### config.mk
export PLATFORM = asap7
export DESIGN_NAME = axi_full_burst_tester
export DESIGN_NICKNAME = d
export VERILOG_FILES = /design/src/rtl/axi_tg_pkg.sv /design/src/rtl/axi_full_burst_tester_pattern_gen.sv /design/src/rtl/axi_full_burst_tester.sv
export SDC_FILE = /design/constraint.sdc
export NUM_CORES = 1
export LEC_CHECK = 0
export BUFFER_PORTS_ARGS = -buffer_cell BUFx3_ASAP7_75t_R
export CORE_UTILIZATION = 50
export CORNER = BC
export CTS_BUF_LIST = BUFx2_ASAP7_75t_R BUFx4_ASAP7_75t_R BUFx8_ASAP7_75t_R
export DETAILED_ROUTE_END_ITERATION = 10
export PLACE_DENSITY = 0.82
export SLEW_MARGIN = 20
export SYNTH_ARGS = -nofsm -noshare
export SYNTH_HDL_FRONTEND = slang
export SYNTH_HIERARCHICAL = 1
export SYNTH_MINIMUM_KEEP_SIZE = 0
export SYNTH_SLANG_ARGS = --single-unit
export TNS_END_PERCENT = 30
### constraint.sdc
# times in ps, capacitances in fF
create_clock -name M_AXI_ACLK -period 660 [get_ports M_AXI_ACLK]
set_input_delay 66 -clock M_AXI_ACLK [delete_from_list [all_inputs] [get_ports M_AXI_ACLK]]
set_output_delay 66 -clock M_AXI_ACLK [all_outputs]
set_load 10 [all_outputs]
### src/rtl/axi_tg_pkg.sv
// axi_tg_pkg: FSM state, AXI constants, clog2 and pattern helpers for axi_full_burst_tester
//   AXI_TG_LFSR_PATTERN_EN selects the Galois LFSR pattern instead of the incrementing one.
package axi_tg_pkg;
  typedef enum logic [2:0] {S_IDLE, S_WA, S_WD, S_WB, S_RA, S_RD, S_DONE} tg_state_e;
  localparam logic [1:0] AXI_RESP_OKAY = 2'b00;
  localparam logic [1:0] AXI_BURST_INCR = 2'b01;
`ifdef AXI_TG_LFSR_PATTERN_EN
  localparam logic [31:0] LFSR_POLY = 32'h8020_0003;
`endif
  function automatic int clog2(input int v);
    int r = 0;
    for (int i = 0; i < 31; i++) if ((1 << i) < v) r = i + 1;
    return r;
  endfunction
  function automatic logic [31:0] pattern_seed(input logic [31:0] s);
`ifdef AXI_TG_LFSR_PATTERN_EN
    return (s == 32'd0) ? 32'd1 : s;
`else
    return s;
`endif
  endfunction
  function automatic logic [31:0] pattern_step(input logic [31:0] w);
`ifdef AXI_TG_LFSR_PATTERN_EN
    return {1'b0, w[31:1]} ^ (w[0] ? LFSR_POLY : 32'd0);
`else
    return w + 32'd1;
`endif
  endfunction
endpackage

### src/rtl/axi_full_burst_tester_pattern_gen.sv
// axi_tg_pattern_gen: pattern word generator, replicated across the data bus with lane index in the top byte
//   clk/rst_n clock and async active-low reset; load restarts from seed; step advances one beat; value is the bus-wide word.
module axi_tg_pattern_gen
  import axi_tg_pkg::*;
#(
  parameter logic [31:0] SEED = 32'hA5A5_0000,
  parameter int DW = 32
) (
  input  logic          clk,
  input  logic          rst_n,
  input  logic          load,
  input  logic          step,
  output logic [DW-1:0] value
);
  logic [31:0] word;
  always_ff @(posedge clk or negedge rst_n)
    if (!rst_n) word <= pattern_seed(SEED);
    else if (load) word <= pattern_seed(SEED);
    else if (step) word <= pattern_step(word);
  for (genvar k = 0; k < DW / 32; k++) begin : g_lane
    assign value[32*k +: 32] = word ^ {8'(k), 24'd0};
  end
endmodule

### src/rtl/axi_full_burst_tester.sv
// axi_full_burst_tester: AXI4-full master that writes NUM_BURSTS INCR bursts then reads and checks them
//   Ports: M_AXI_ACLK/M_AXI_ARESETN clock and async active-low reset; i_start starts a pass;
//   o_busy/o_done/o_error/o_err_cnt/o_led status; M_AXI_AW/W/B/AR/R full AXI4 master channels.
//   AXI_TG_LFSR_PATTERN_EN selects the LFSR data pattern.
module axi_full_burst_tester
  import axi_tg_pkg::*;
#(
  parameter logic [31:0] C_M_TARGET_SLAVE_BASE_ADDR = 32'h4000_0000,
  parameter int C_M_AXI_BURST_LEN = 16,
  parameter int C_NUM_BURSTS = 4,
  parameter int C_M_AXI_ID_WIDTH = 1,
  parameter int C_M_AXI_ADDR_WIDTH = 32,
  parameter int C_M_AXI_DATA_WIDTH = 32,
  parameter logic [31:0] C_PATTERN_SEED = 32'hA5A5_0000,
  parameter int C_ERR_CNT_WIDTH = 8
) (
  input  logic                            M_AXI_ACLK,
  input  logic                            M_AXI_ARESETN,
  input  logic                            i_start,
  output logic                            o_busy,
  output logic                            o_done,
  output logic                            o_error,
  output logic [C_ERR_CNT_WIDTH-1:0]      o_err_cnt,
  output logic                            o_led,
  output logic [C_M_AXI_ID_WIDTH-1:0]     M_AXI_AWID,
  output logic [C_M_AXI_ADDR_WIDTH-1:0]   M_AXI_AWADDR,
  output logic [7:0]                      M_AXI_AWLEN,
  output logic [2:0]                      M_AXI_AWSIZE,
  output logic [1:0]                      M_AXI_AWBURST,
  output logic                            M_AXI_AWLOCK,
  output logic [3:0]                      M_AXI_AWCACHE,
  output logic [2:0]                      M_AXI_AWPROT,
  output logic [3:0]                      M_AXI_AWQOS,
  output logic                            M_AXI_AWUSER,
  output logic                            M_AXI_AWVALID,
  input  logic                            M_AXI_AWREADY,
  output logic [C_M_AXI_DATA_WIDTH-1:0]   M_AXI_WDATA,
  output logic [C_M_AXI_DATA_WIDTH/8-1:0] M_AXI_WSTRB,
  output logic                            M_AXI_WLAST,
  output logic                            M_AXI_WUSER,
  output logic                            M_AXI_WVALID,
  input  logic                            M_AXI_WREADY,
  input  logic [C_M_AXI_ID_WIDTH-1:0]     M_AXI_BID,
  input  logic [1:0]                      M_AXI_BRESP,
  input  logic                            M_AXI_BVALID,
  output logic                            M_AXI_BREADY,
  output logic [C_M_AXI_ID_WIDTH-1:0]     M_AXI_ARID,
  output logic [C_M_AXI_ADDR_WIDTH-1:0]   M_AXI_ARADDR,
  output logic [7:0]                      M_AXI_ARLEN,
  output logic [2:0]                      M_AXI_ARSIZE,
  output logic [1:0]                      M_AXI_ARBURST,
  output logic                            M_AXI_ARLOCK,
  output logic [3:0]                      M_AXI_ARCACHE,
  output logic [2:0]                      M_AXI_ARPROT,
  output logic [3:0]                      M_AXI_ARQOS,
  output logic                            M_AXI_ARUSER,
  output logic                            M_AXI_ARVALID,
  input  logic                            M_AXI_ARREADY,
  input  logic [C_M_AXI_ID_WIDTH-1:0]     M_AXI_RID,
  input  logic [C_M_AXI_DATA_WIDTH-1:0]   M_AXI_RDATA,
  input  logic [1:0]                      M_AXI_RRESP,
  input  logic                            M_AXI_RLAST,
  input  logic                            M_AXI_RVALID,
  output logic                            M_AXI_RREADY
);
  localparam int AW = C_M_AXI_ADDR_WIDTH;
  localparam int DW = C_M_AXI_DATA_WIDTH;
  localparam int BYTES = DW / 8;
  localparam int BW = clog2(C_NUM_BURSTS + 1);
  localparam int LW = clog2(C_M_AXI_BURST_LEN + 1);
  localparam logic [BW-1:0] LAST_BURST = BW'(C_NUM_BURSTS - 1);
  localparam logic [LW-1:0] LAST_BEAT = LW'(C_M_AXI_BURST_LEN - 1);
  localparam logic [AW-1:0] BURST_BYTES = AW'(C_M_AXI_BURST_LEN * BYTES);
  tg_state_e state, nxt;
  logic [BW-1:0] burst;
  logic [LW-1:0] beat;
  logic [AW-1:0] axi_addr;
  logic [DW-1:0] wr_data, rd_exp;
  logic start_go, w_hs, b_hs, r_hs, last_beat, last_burst, fault, unused_ids;
  assign start_go = i_start && (state == S_IDLE || state == S_DONE);
  assign w_hs = M_AXI_WVALID && M_AXI_WREADY;
  assign b_hs = M_AXI_BVALID && M_AXI_BREADY;
  assign r_hs = M_AXI_RVALID && M_AXI_RREADY;
  assign last_beat = beat == LAST_BEAT;
  assign last_burst = burst == LAST_BURST;
  assign unused_ids = ^{M_AXI_BID, M_AXI_RID};
  always_ff @(posedge M_AXI_ACLK or negedge M_AXI_ARESETN)
    if (!M_AXI_ARESETN) state <= S_IDLE;
    else state <= nxt;
  always_comb begin
    nxt = state;
    case (state)
      S_IDLE, S_DONE: if (i_start) nxt = S_WA;
      S_WA: if (M_AXI_AWREADY) nxt = S_WD;
      S_WD: if (w_hs && last_beat) nxt = S_WB;
      S_WB: if (M_AXI_BVALID) nxt = last_burst ? S_RA : S_WA;
      S_RA: if (M_AXI_ARREADY) nxt = S_RD;
      S_RD: if (r_hs && last_beat) nxt = last_burst ? S_DONE : S_RA;
      default: nxt = S_IDLE;
    endcase
  end
  always_comb begin
    M_AXI_AWVALID = state == S_WA;
    M_AXI_WVALID = state == S_WD;
    M_AXI_WLAST = state == S_WD && last_beat;
    M_AXI_BREADY = state == S_WB;
    M_AXI_ARVALID = state == S_RA;
    M_AXI_RREADY = state == S_RD;
    o_done = state == S_DONE;
    o_busy = !(state == S_IDLE || state == S_DONE);
  end
  // Beat count follows accepted beats, not RLAST, so an early RLAST cannot cut a burst short.
  always_ff @(posedge M_AXI_ACLK or negedge M_AXI_ARESETN)
    if (!M_AXI_ARESETN) begin
      burst <= '0;
      beat <= '0;
    end else begin
      if (start_go) burst <= '0;
      else if (b_hs || (r_hs && last_beat)) burst <= last_burst ? '0 : burst + 1'b1;
      if (w_hs || r_hs) beat <= last_beat ? '0 : beat + 1'b1;
    end
  assign fault = (b_hs && M_AXI_BRESP != AXI_RESP_OKAY) ||
                 (r_hs && (M_AXI_RRESP != AXI_RESP_OKAY || M_AXI_RDATA != rd_exp || M_AXI_RLAST != last_beat));
  always_ff @(posedge M_AXI_ACLK or negedge M_AXI_ARESETN)
    if (!M_AXI_ARESETN) begin
      o_error <= 1'b0;
      o_err_cnt <= '0;
    end else if (start_go) begin
      o_error <= 1'b0;
      o_err_cnt <= '0;
    end else if (fault) begin
      o_error <= 1'b1;
      if (o_err_cnt != '1) o_err_cnt <= o_err_cnt + 1'b1;
    end
  assign o_led = o_done && !o_error;
  // Separate generators keep write and check paths independent; the checker restarts when reads begin.
  axi_tg_pattern_gen #(.SEED(C_PATTERN_SEED), .DW(DW)) u_wr_pat (
    .clk(M_AXI_ACLK), .rst_n(M_AXI_ARESETN), .load(start_go), .step(w_hs), .value(wr_data)
  );
  axi_tg_pattern_gen #(.SEED(C_PATTERN_SEED), .DW(DW)) u_rd_pat (
    .clk(M_AXI_ACLK), .rst_n(M_AXI_ARESETN), .load(start_go || (b_hs && last_burst)), .step(r_hs), .value(rd_exp)
  );
  assign axi_addr = AW'(C_M_TARGET_SLAVE_BASE_ADDR) + BURST_BYTES * AW'(burst);
  assign M_AXI_AWID = '0;
  assign M_AXI_AWADDR = axi_addr;
  assign M_AXI_AWLEN = 8'(C_M_AXI_BURST_LEN - 1);
  assign M_AXI_AWSIZE = 3'(clog2(BYTES));
  assign M_AXI_AWBURST = AXI_BURST_INCR;
  assign M_AXI_AWLOCK = 1'b0;
  assign M_AXI_AWCACHE = 4'b0011;
  assign M_AXI_AWPROT = 3'b000;
  assign M_AXI_AWQOS = 4'd0;
  assign M_AXI_AWUSER = 1'b0;
  assign M_AXI_WDATA = wr_data;
  assign M_AXI_WSTRB = '1;
  assign M_AXI_WUSER = 1'b0;
  assign M_AXI_ARID = '0;
  assign M_AXI_ARADDR = axi_addr;
  assign M_AXI_ARLEN = 8'(C_M_AXI_BURST_LEN - 1);
  assign M_AXI_ARSIZE = 3'(clog2(BYTES));
  assign M_AXI_ARBURST = AXI_BURST_INCR;
  assign M_AXI_ARLOCK = 1'b0;
  assign M_AXI_ARCACHE = 4'b0011;
  assign M_AXI_ARPROT = 3'b000;
  assign M_AXI_ARQOS = 4'd0;
  assign M_AXI_ARUSER = 1'b0;
endmodule

; ---- Word level (Yosys, flattened, before mapping)
; Index checks and enable logic that the tools add are counted.
[totals]
elab_cells = 83
out_inout_bits = 173
reg_bits = 84
[op_classes]
n_reduce_logical = 31
eq_ne = 17
mux = 22
n_addsub = 6
[ops]
columns = cell, n
row1 = 32-bit 2-to-1 mux, 4
row2 = 32-bit by 1-bit adder with 32-bit output (second input constant), 2
row3 = 31-bit by 9-bit adder with 32-bit output (first input constant), 1
row4 = 32-bit != test, 1
row5 = 3-bit 2-to-1 mux, 10
row6 = 8-bit 2-to-1 mux, 3
row7 = 3-bit case mux with 6 select lines, 1
row8 = 2-bit nonzero test, 7
row9 = 1-bit logical AND, 11
row10 = 3-bit by 2-bit == test with 1-bit output (second input constant), 3
row11 = 3-bit == test (second input constant), 3
row12 = 8-bit by 1-bit adder with 8-bit output (second input constant), 1
row13 = 2-bit by 1-bit != test with 1-bit output (second input constant), 4
row14 = 8-bit != test (second input constant), 1
row15 = 1-bit logical OR, 7
row16 = 6-bit AND reduction, 1
row17 = 5-bit by 1-bit adder with 5-bit output (second input constant), 1
row18 = 5-bit by 4-bit == test with 1-bit output (second input constant), 1
row19 = 5-bit 2-to-1 mux, 1
row20 = 2-bit != test (second input constant), 2
row21 = 3-bit by 1-bit adder with 3-bit output (second input constant), 1
row22 = 3-bit by 1-bit == test with 1-bit output (second input constant), 1
row23 = 3-bit logical NOT, 1
row24 = 1-bit logical NOT, 2
row25 = other kinds (5), 6

; ---- Logic depth before layout (Yosys ltp)
; Gate-level depths: netlist of run 1.
[depth]
depth_word = 7
mapped_depth = 11
mapped_depth_nobuf = 9

; ---- By module
; The synthesis of run 1 kept the hierarchy.
[modules_own_cells]
columns = mod, cells_each, area_per_inst_um2, n_inst
row1 = axi_tg_pattern_gen, 230, 30.895, 2
row2 = axi_full_burst_tester, 321, 34.584, 1

; ---- Least setup slack after synthesis of run 1
; Ideal clock, no wire load.
[synth_timing]
path_kind = register to register
from = register state[1]
to = register u_rd_pat.word[10], in the netlist u_rd_pat/value[10]
n_path_buf = 1
synth_period_minus_slack_ps = 292.7
path_stages_with_launch = 10
t_arrival_ps = 277.2
setup_slack_ps = 367.3
cell_sequence = DFFASRHQNx1 INVx1 AND3x1 AND2x2 AO21x1 NOR2x2 OR2x2 BUFx2 OR4x1 AOI211x1
[synth_between]
elab_chain_cells = 5
[synth_rtl]
columns = item, line
row1 = start: declaration, axi_full_burst_tester.sv:74  ; tg_state_e state, nxt;
row2 = start signal: assignment, axi_full_burst_tester.sv:89  ; else state <= nxt;
row3 = 3-bit by 2-bit == test with 1-bit output (*), axi_full_burst_tester.sv:106  ; M_AXI_BREADY = state == S_WB;
row4 = net M_AXI_BREADY, axi_full_burst_tester.sv:46  ; output logic M_AXI_BREADY,
row5 = 1-bit logical AND (*), axi_full_burst_tester.sv:82  ; assign b_hs = M_AXI_BVALID && M_AXI_BREADY;
row6 = 1-bit logical AND (*), axi_full_burst_tester.sv:141  ; .clk(M_AXI_ACLK), .rst_n(M_AXI_ARESETN), .load(start_go || (b_hs && last_burst)), .step(r_hs), .value(rd_exp)
row7 = 1-bit logical OR (*), axi_full_burst_tester.sv:141
row8 = 32-bit 2-to-1 mux or 2-bit nonzero test (tied branches), n/a
row9 = end signal: assignment, axi_full_burst_tester_pattern_gen.sv:17  ; if (!rst_n) word <= pattern_seed(SEED);
row10 = end signal: assignment, axi_full_burst_tester_pattern_gen.sv:18  ; else if (load) word <= pattern_seed(SEED);
row11 = end signal: assignment, axi_full_burst_tester_pattern_gen.sv:19  ; else if (step) word <= pattern_step(word);
row12 = end: declaration, axi_full_burst_tester_pattern_gen.sv:15  ; logic [31:0] word;
; Mark *: on every way through the listed nets, which the timed path passes. The rest lies on a longest branch.
; A chain may end at the register's enable or synchronous reset.

; ---- Worst setup path in the final report of run 1
[layout_timing]
from = register state[1]
to = register u_rd_pat.word[14], in the netlist u_rd_pat/value[14]
[layout_between]
elab_chain_cells = 5
[layout_rtl]
columns = item, line
row1 = 3-bit == test or 3-bit logical NOT (tied branches), axi_full_burst_tester.sv:80  ; assign start_go = i_start && (state == S_IDLE || state == S_DONE);
row2 = 1-bit logical OR (*), axi_full_burst_tester.sv:80
row3 = 1-bit logical AND (*), axi_full_burst_tester.sv:80
row4 = net start_go, axi_full_burst_tester.sv:79  ; logic start_go, w_hs, b_hs, r_hs, last_beat, last_burst, fault, unused_ids;
row5 = 1-bit logical OR (*), axi_full_burst_tester.sv:141
row6 = 32-bit 2-to-1 mux or 2-bit nonzero test (tied branches), n/a
; Marks and branches as above.

==> results of run 1 <==
## cell families after synthesis
logic type             count (synthesis)  share of synthesized area
AO/OA/AOI/OAI                        118                     0.1492
XOR/XNOR                              30                    0.05023
buffers and inverters                259                     0.1694
flip-flops                            84                     0.3304
other                                  4                   0.001815
AND/OR/NAND/NOR                      286                     0.2989
## final cells by class
type / count / area (sq um)
Tie cell: 201 / 8.792
Fill cell: 1070 / 82.79
Inverter: 110 / 4.928
Clock buffer: 12 / 1.341
Sequential cell: 84 / 31.84
Multi-Input combinational cell: 434 / 48.03
Tap cell: 102 / 2.974
Timing Repair Buffer: 102 / 9.390
Clock inverter: 4 / 0.2770
## layout by cell type, fill, tap and decap left out, drive strengths merged, types with 6 or more instances in the layout
cell	count
INV	114
BUF	114
TIEHI	106
TIELO	95
DFFASRHQN	84
OR4	59
OR3	45
OR2	41
AND3	30
AO21	29
OAI21	24
NOR3	23
OR5	22
NOR2	21
NAND2	19
XNOR2	19
OA21	16
AND2	15
XOR2	11
AOI21	8
AO32	7
AND4	6
AO221	6
## where the power goes
group / internal, mW / total [mW] / leakage (nW) / switching, mW
combinational: 0.182 / 0.510 / 44.1 / 0.328
sequential: 0.208 / 0.275 / 9.19 / 0.0669
clock: 0.0508 / 0.119 / 1.21 / 0.0683
## sequential cells by signal, summed over array words and instances, names as in the netlist
signal          cells
burst               3
o_error             1
u_rd_pat/value     32
state               3
beat                5
o_err_cnt           8
u_wr_pat/value     32
## worst max-delay path by stage
stage | cells after the start | slack (ps) | endpoint | from
after floorplan | 9 | 367 | u_rd_pat/value[10]$_DFFE_PN0P_ | state[1]$_DFFE_PN0P_
after global placement | 7 | 293 | u_rd_pat/value[11]$_DFFE_PN0P_ | state[1]$_DFFE_PN0P_
after detailed placement | 7 | 290 | u_rd_pat/value[11]$_DFFE_PN0P_ | state[1]$_DFFE_PN0P_
after CTS | 7 | 285 | u_rd_pat/value[7]$_DFFE_PN0P_ | state[1]$_DFFE_PN0P_
after global routing | 7 | 264 | u_rd_pat/value[11]$_DFFE_PN0P_ | state[1]$_DFFE_PN0P_
final | 9 | 284 | u_rd_pat/value[14]$_DFFE_PN0P_ | state[1]$_DFFE_PN0P_
## layer usage
layer,vias to the layer above,routed length (um),GRT usage
M2,3861,715,0.2235
M7,-,0,0
M3,639,1003,0.1960
M6,0,0,0
M4,154,269,0.03470
M5,0,129,0.03636
M1,2689,-,-
## per-stage QoR
stage	std cells	hold WS, ps	utilization
global placement	1031	42.62	0.5532
global route	1049	15.54	0.5651
detailed placement	1031	43.00	0.5532
finish	1049	17.89	0.5651
CTS	1047	43.10	0.5617
floorplan	978	40.21	-
==> summary.txt, run 1 <==
Routed Antenna Nets: 0
First-pass DRT Iterations: 4
Clock latency on the worst-skew pair: 50 ps
Top cells by count, synth: BUFx2 (136), INVx1 (108), DFFASRHQNx1 (84)
Crit-path cells: XNOR2x1, NAND2x2, OR2x2, INVx8, AO21x1, NOR2x2, OR4x1, OR4x1, AOI21x1
Ys async rst share: 1.000
Area growth from synthesis to layout: 11.62%
CTS sink count: 84
Max-cap violations: 0
Largest net degree at the start of global routing: 85
WL per Instance: 2.018 um
I/O Buffers: 100
Period utilization: 0.5701
Maximum clock path buffer count: 2
Most frequent cell after synthesis: BUFx2
First-pass GRT wire length: 3259 um
Pins Over Slew Limit: 0
Req. time, crit path: 694 ps
Die X: 15.88 um
Crit path max-delay family: simple AND/OR/NAND/NOR gates
Max stage delay cell, worst path: AO21x1
Slew HR: 0.5650
Detailed Route Iter0 Violations: 222
CTS resizes: 0
Setup WS pre-CTS: 290.4 ps
Post-synth top flop: DFFASRHQNx1
Synth top area share: 0.3304
RSZ-0062 raised after global routing: no
Critical Path AT: 410 ps
Diode count: 0
DR vias: 7,343
Total power after layout: 0.9037 mW
Nets@finish: 989
CTS tree: done
R2r startpoint: state[1]$_DFFE_PN0P_
Placer Congestion: 0.5832
Worst setup EP type: register
Worst-margin pin slew: 139.2 ps
I/O Pins: 220
Setup TNS: 0 ps
Vias/cell: 7.000
Worst min-delay path class: input port to asynchronous set/reset pin
Num CTS Buffers: 9
Initial core utilization: 0.5063
Fin crit period: 376.2 ps
Syn avg cell area: 0.1234 sq um
Status: finished clean
Skew final: 4.262 ps
Mapped Cells: 781
Root Driver: BUFx4
CP Buf/Inv Count: 1
Die ar.: 252.3 sq um
Routed WL: 2117 um
Row cnt: 51
Core Region: 190.4 sq um
Worst Reg-to-Reg Cells: 9
Setup Buffers After CTS: 0
Dominant cell type by area after synthesis: DFFASRHQNx1
Final Hold Vio Count: 0
Area contributors post-synth: DFFASRHQNx1 (33%), BUFx2 (10%), OR4x1 (5.6%), INVx1 (4.9%), OR3x1 (3.9%)
Warnings, synthesis: 34
Final setup viols: 0
Cell Pwr Density: 8401 nW/um^2
Cell area after layout: 107.6 sq um
Most frequent CP cell: OR4x1
Worst reg2reg setup slack: 284 ps
Share of layout cells above drive strength 1: 0.2693
Gr usage total: 0.09984
Pleak: 54.52 nW
PnR worst setup slack: 283.8 ps
H-tree depth: 3
Setup Crit Path Kind: register to register
Clock slew at reported path FFs: 21 ps
GR Overflow Total: 0
Crit path max fanout: 30
Register area share after synthesis: 0.3304
Die Y: 15.88 um
Vias in the first global route: 6,842
Synthesized flop and latch total: 84
Placed inst area: 105.3 sq um
FF-to-FF End: u_rd_pat/value[14]$_DFFE_PN0P_
Worst setup SP type: register
CP max stage delay: 67 ps
Hold Buf Count CTS: 0
Netlist cell types: 45
Worst VDD drop: 2587 uV
Max Freq: 2.658 GHz
HPWL after detailed placement: 1635 um
DRC viols: 0
Post-Syn Area: 96.37 sq um
(Power assumes the default switching activity.)
==> run 2: changes to the inputs <==
Settings changed: ABC_AREA set to 1, PLACE_DENSITY 0.82 to 0.8.
Clock period 660 ps to 380 ps, I/O delays scaled along.
==> run 2 against run 1 <==
Non-clock buffer count is 2 higher. Synthesized area is 16% higher. Final cell count is 17% higher. Hold slack worse by 8.3 ps. Worst setup slack worse by 230 ps. Combinational power is 38% higher. Clock power is 70% higher. Critical endpoint is now u_rd_pat/value[26]$_DFFE_PN1P_. Highest routed layer unchanged.
==> summary.txt, run 2 <==
Status: finished clean
First-pass GRT wire length: 3352 um
Netlist cell types: 39
Die X: 16.94 um
Req. time, crit path: 416 ps
Fin crit period: 331.1 ps
CTS sink count: 84
Detailed Route Iter0 Violations: 112
Max stage delay cell, worst path: DFFASRHQNx1
First-pass DRT Iterations: 4
Most frequent cell after synthesis: NOR2x1
Worst-margin pin slew: 203.1 ps
Cell area after layout: 123.8 sq um
Setup Crit Path Kind: register to register
Cell Pwr Density: 9972 nW/um^2
Mapped Cells: 938
Die ar.: 287.0 sq um
Area growth from synthesis to layout: 10.92%
Dominant cell type by area after synthesis: DFFASRHQNx1
Largest net degree at the start of global routing: 63
Gr usage total: 0.08966
Switching Fraction: 0.5400
Clock slew at reported path FFs: 21 ps
CTS tree: done
RSZ-0062 raised after global routing: no
Synthesized flop and latch total: 84
Most frequent cells in the layout: NOR2x1 (153), NAND2x1 (133), INVx1 (114)
CP Buf/Inv Count: 3
Synth top area share: 0.2853
Maximum clock path buffer count: 2
Top routing layer used: M5
M4 WL: 195 um
M3 wire length: 1046 um
Worst setup SP type: register
Sequential power share: 0.266
Crit-path cells: INVx4, NAND2x2, AND3x1, NAND2x1, INVx2, AO21x1, INVx8, NAND2x2, NAND3x2, NOR3x1, NAND2x1, OR2x2, NAND2x2
DRC viols: 0
Max Freq: 3.020 GHz
Internal power: 0.5678 mW
NetSw: 0.6666 mW
Post-synth top flop: DFFASRHQNx1
Slew HR: 0.3654
Clock power frac: 0.163
Placed inst area: 122.3 sq um
Setup WS pre-CTS: 58.94 ps
H-tree depth: 3
Crit path max fanout: 18
Worst setup EP type: register
Setup Buffers After CTS: 0
Vias in the first global route: 7,295
Worst min-delay path class: input port to asynchronous set/reset pin
Register area share after synthesis: 0.2853
WL per Instance: 1.739 um
Routed WL: 2142 um
CP max stage delay: 67 ps
CTS resizes: 0
M2 WL: 725 um
Ys async rst share: 1.000
Routed Antenna Nets: 0
Worst VDD drop: 4891 uV
Final setup viols: 0
DR vias: 7,596
PnR worst setup slack: 48.91 ps
Layout Cells excl Fill: 1,232
Most frequent CP cell: NAND2x2
Root Driver: BUFx4
Placed cells: 1,216
Vias/cell: 6.166
Period utilization: 0.8713
Diode count: 0
Critical Path AT: 367 ps
Clock latency on the worst-skew pair: 51 ps
HPWL after detailed placement: 1779 um
Skew final: 4.708 ps
Fillers: 1,303
I/O Buffers: 100
Core Region: 221.3 sq um
Share of layout cells above drive strength 1: 0.2389
Area contributors post-synth: DFFASRHQNx1 (29%), NOR2x1 (12%), NAND2x1 (10%), BUFx2 (8.2%), XOR2x2 (4.6%)
Warnings, synthesis: 34
Post-Syn Area: 111.6 sq um
Top cells by count, synth: NOR2x1 (153), NAND2x1 (133), BUFx2 (126)
Num CTS Buffers: 9
Hold Buf Count CTS: 0
Fin util: 0.5594
Final Hold Vio Count: 0
Pins Over Slew Limit: 0
Nets@finish: 1,164
GR Overflow Total: 0
Initial core utilization: 0.5043
I/O Pins: 220
Pleak: 66.49 nW
Die Y: 16.94 um
Row cnt: 55
Crit path max-delay family: simple AND/OR/NAND/NOR gates
Syn avg cell area: 0.1190 sq um
Most common cell after layout, fill and taps aside: NOR2x1
Max-cap violations: 0
Placer Congestion: 0.5780
Comb pwr share: 0.570
Setup TNS: 0 ps
-- run 2: cell types whose count changed in the layout (fill, tap and decap cells not counted), sizes merged, moves of 20 or more --
| cell | previous run | this run |
|---|---|---|
| OR2 | 41 | 13 |
| XOR2 | 11 | 33 |
| NAND3 | 0 | 27 |
| INV | 114 | 134 |
| AOI21 | 8 | 29 |
| NAND2 | 19 | 149 |
| OR3 | 45 | 0 |
| NOR2 | 21 | 163 |
| OR5 | 22 | 0 |
| OR4 | 59 | 3 |
-- run 2: metrics by stage --
stage / power, mW / hold WS (ps)
2_1_floorplan: 0.9888 / 12.21
3_3_place_gp: 1.036 / 39.12
3_5_place_dp: 1.040 / 40.90
4_1_cts: 1.238 / 17.08
5_1_grt: 1.274 / 16.67
6_report: 1.235 / 9.596
-- run 2: area by class of cell --
type	count	area [sq um]	share of cell area
clock buffer	9	0.9185	0.007420
sequential	84	31.84	0.2572
multi-input combinational	590	63.32	0.5115
timing repair buffer	104	9.098	0.07349
inverter	127	6.007	0.04852
tie	201	8.792	0.07102
clock inverter	7	0.6124	0.004946
tap	110	3.208	0.02591
-- run 2: kinds of logic (layout without fill, tap and decap cells) --
kind of cell              after synthesis  in the layout  synth area share
and+or+nand+nor                       436            436            0.3911
DFF                                    84             84            0.2853
other                                   4            201          0.001568
xor gates and xnor gates               56             56           0.08060
AOI/OAI and AO/OA                      98             98           0.09562
buffers and inverters                 260            247            0.1458
-- run 2: final timing paths --
check | slack [ps] | depth (start not counted) | startpoint | endpoint
max reg2reg | 49 | 13 | state[1]$_DFFE_PN0P_ | u_rd_pat/value[26]$_DFFE_PN1P_
min reg2reg | 41 | 1 | o_err_cnt[7]$_DFFE_PN0P_ | o_err_cnt[7]$_DFFE_PN0P_
max in group asynchronous | 271 | 2 | M_AXI_ARESETN | u_wr_pat/value[5]$_DFFE_PN0P_
min | 10 | 1 | M_AXI_ARESETN | u_rd_pat/value[25]$_DFFE_PN0P_
max | 49 | 13 | state[1]$_DFFE_PN0P_ | u_rd_pat/value[26]$_DFFE_PN1P_
min in group M_AXI_ACLK | 25 | 5 | M_AXI_RVALID | o_err_cnt[6]$_DFFE_PN0P_
-- run 2: layer usage --
metal,vias to the layer above,track usage
M1,2905,-
M2,4039,0.1880
M3,483,0.1841
M4,169,0.02214
M5,0,0.04501
M6,0,0
M7,-,0
-- run 2: power groups by stage --
stage	clock [mW]	combinational, mW	sequential (mW)
2_1_floorplan	0	0.662	0.327
3_3_place_gp	0	0.700	0.336
3_5_place_dp	0	0.703	0.337
4_1_cts	0.204	0.705	0.329
5_1_grt	0.213	0.728	0.332
6_report	0.202	0.704	0.329
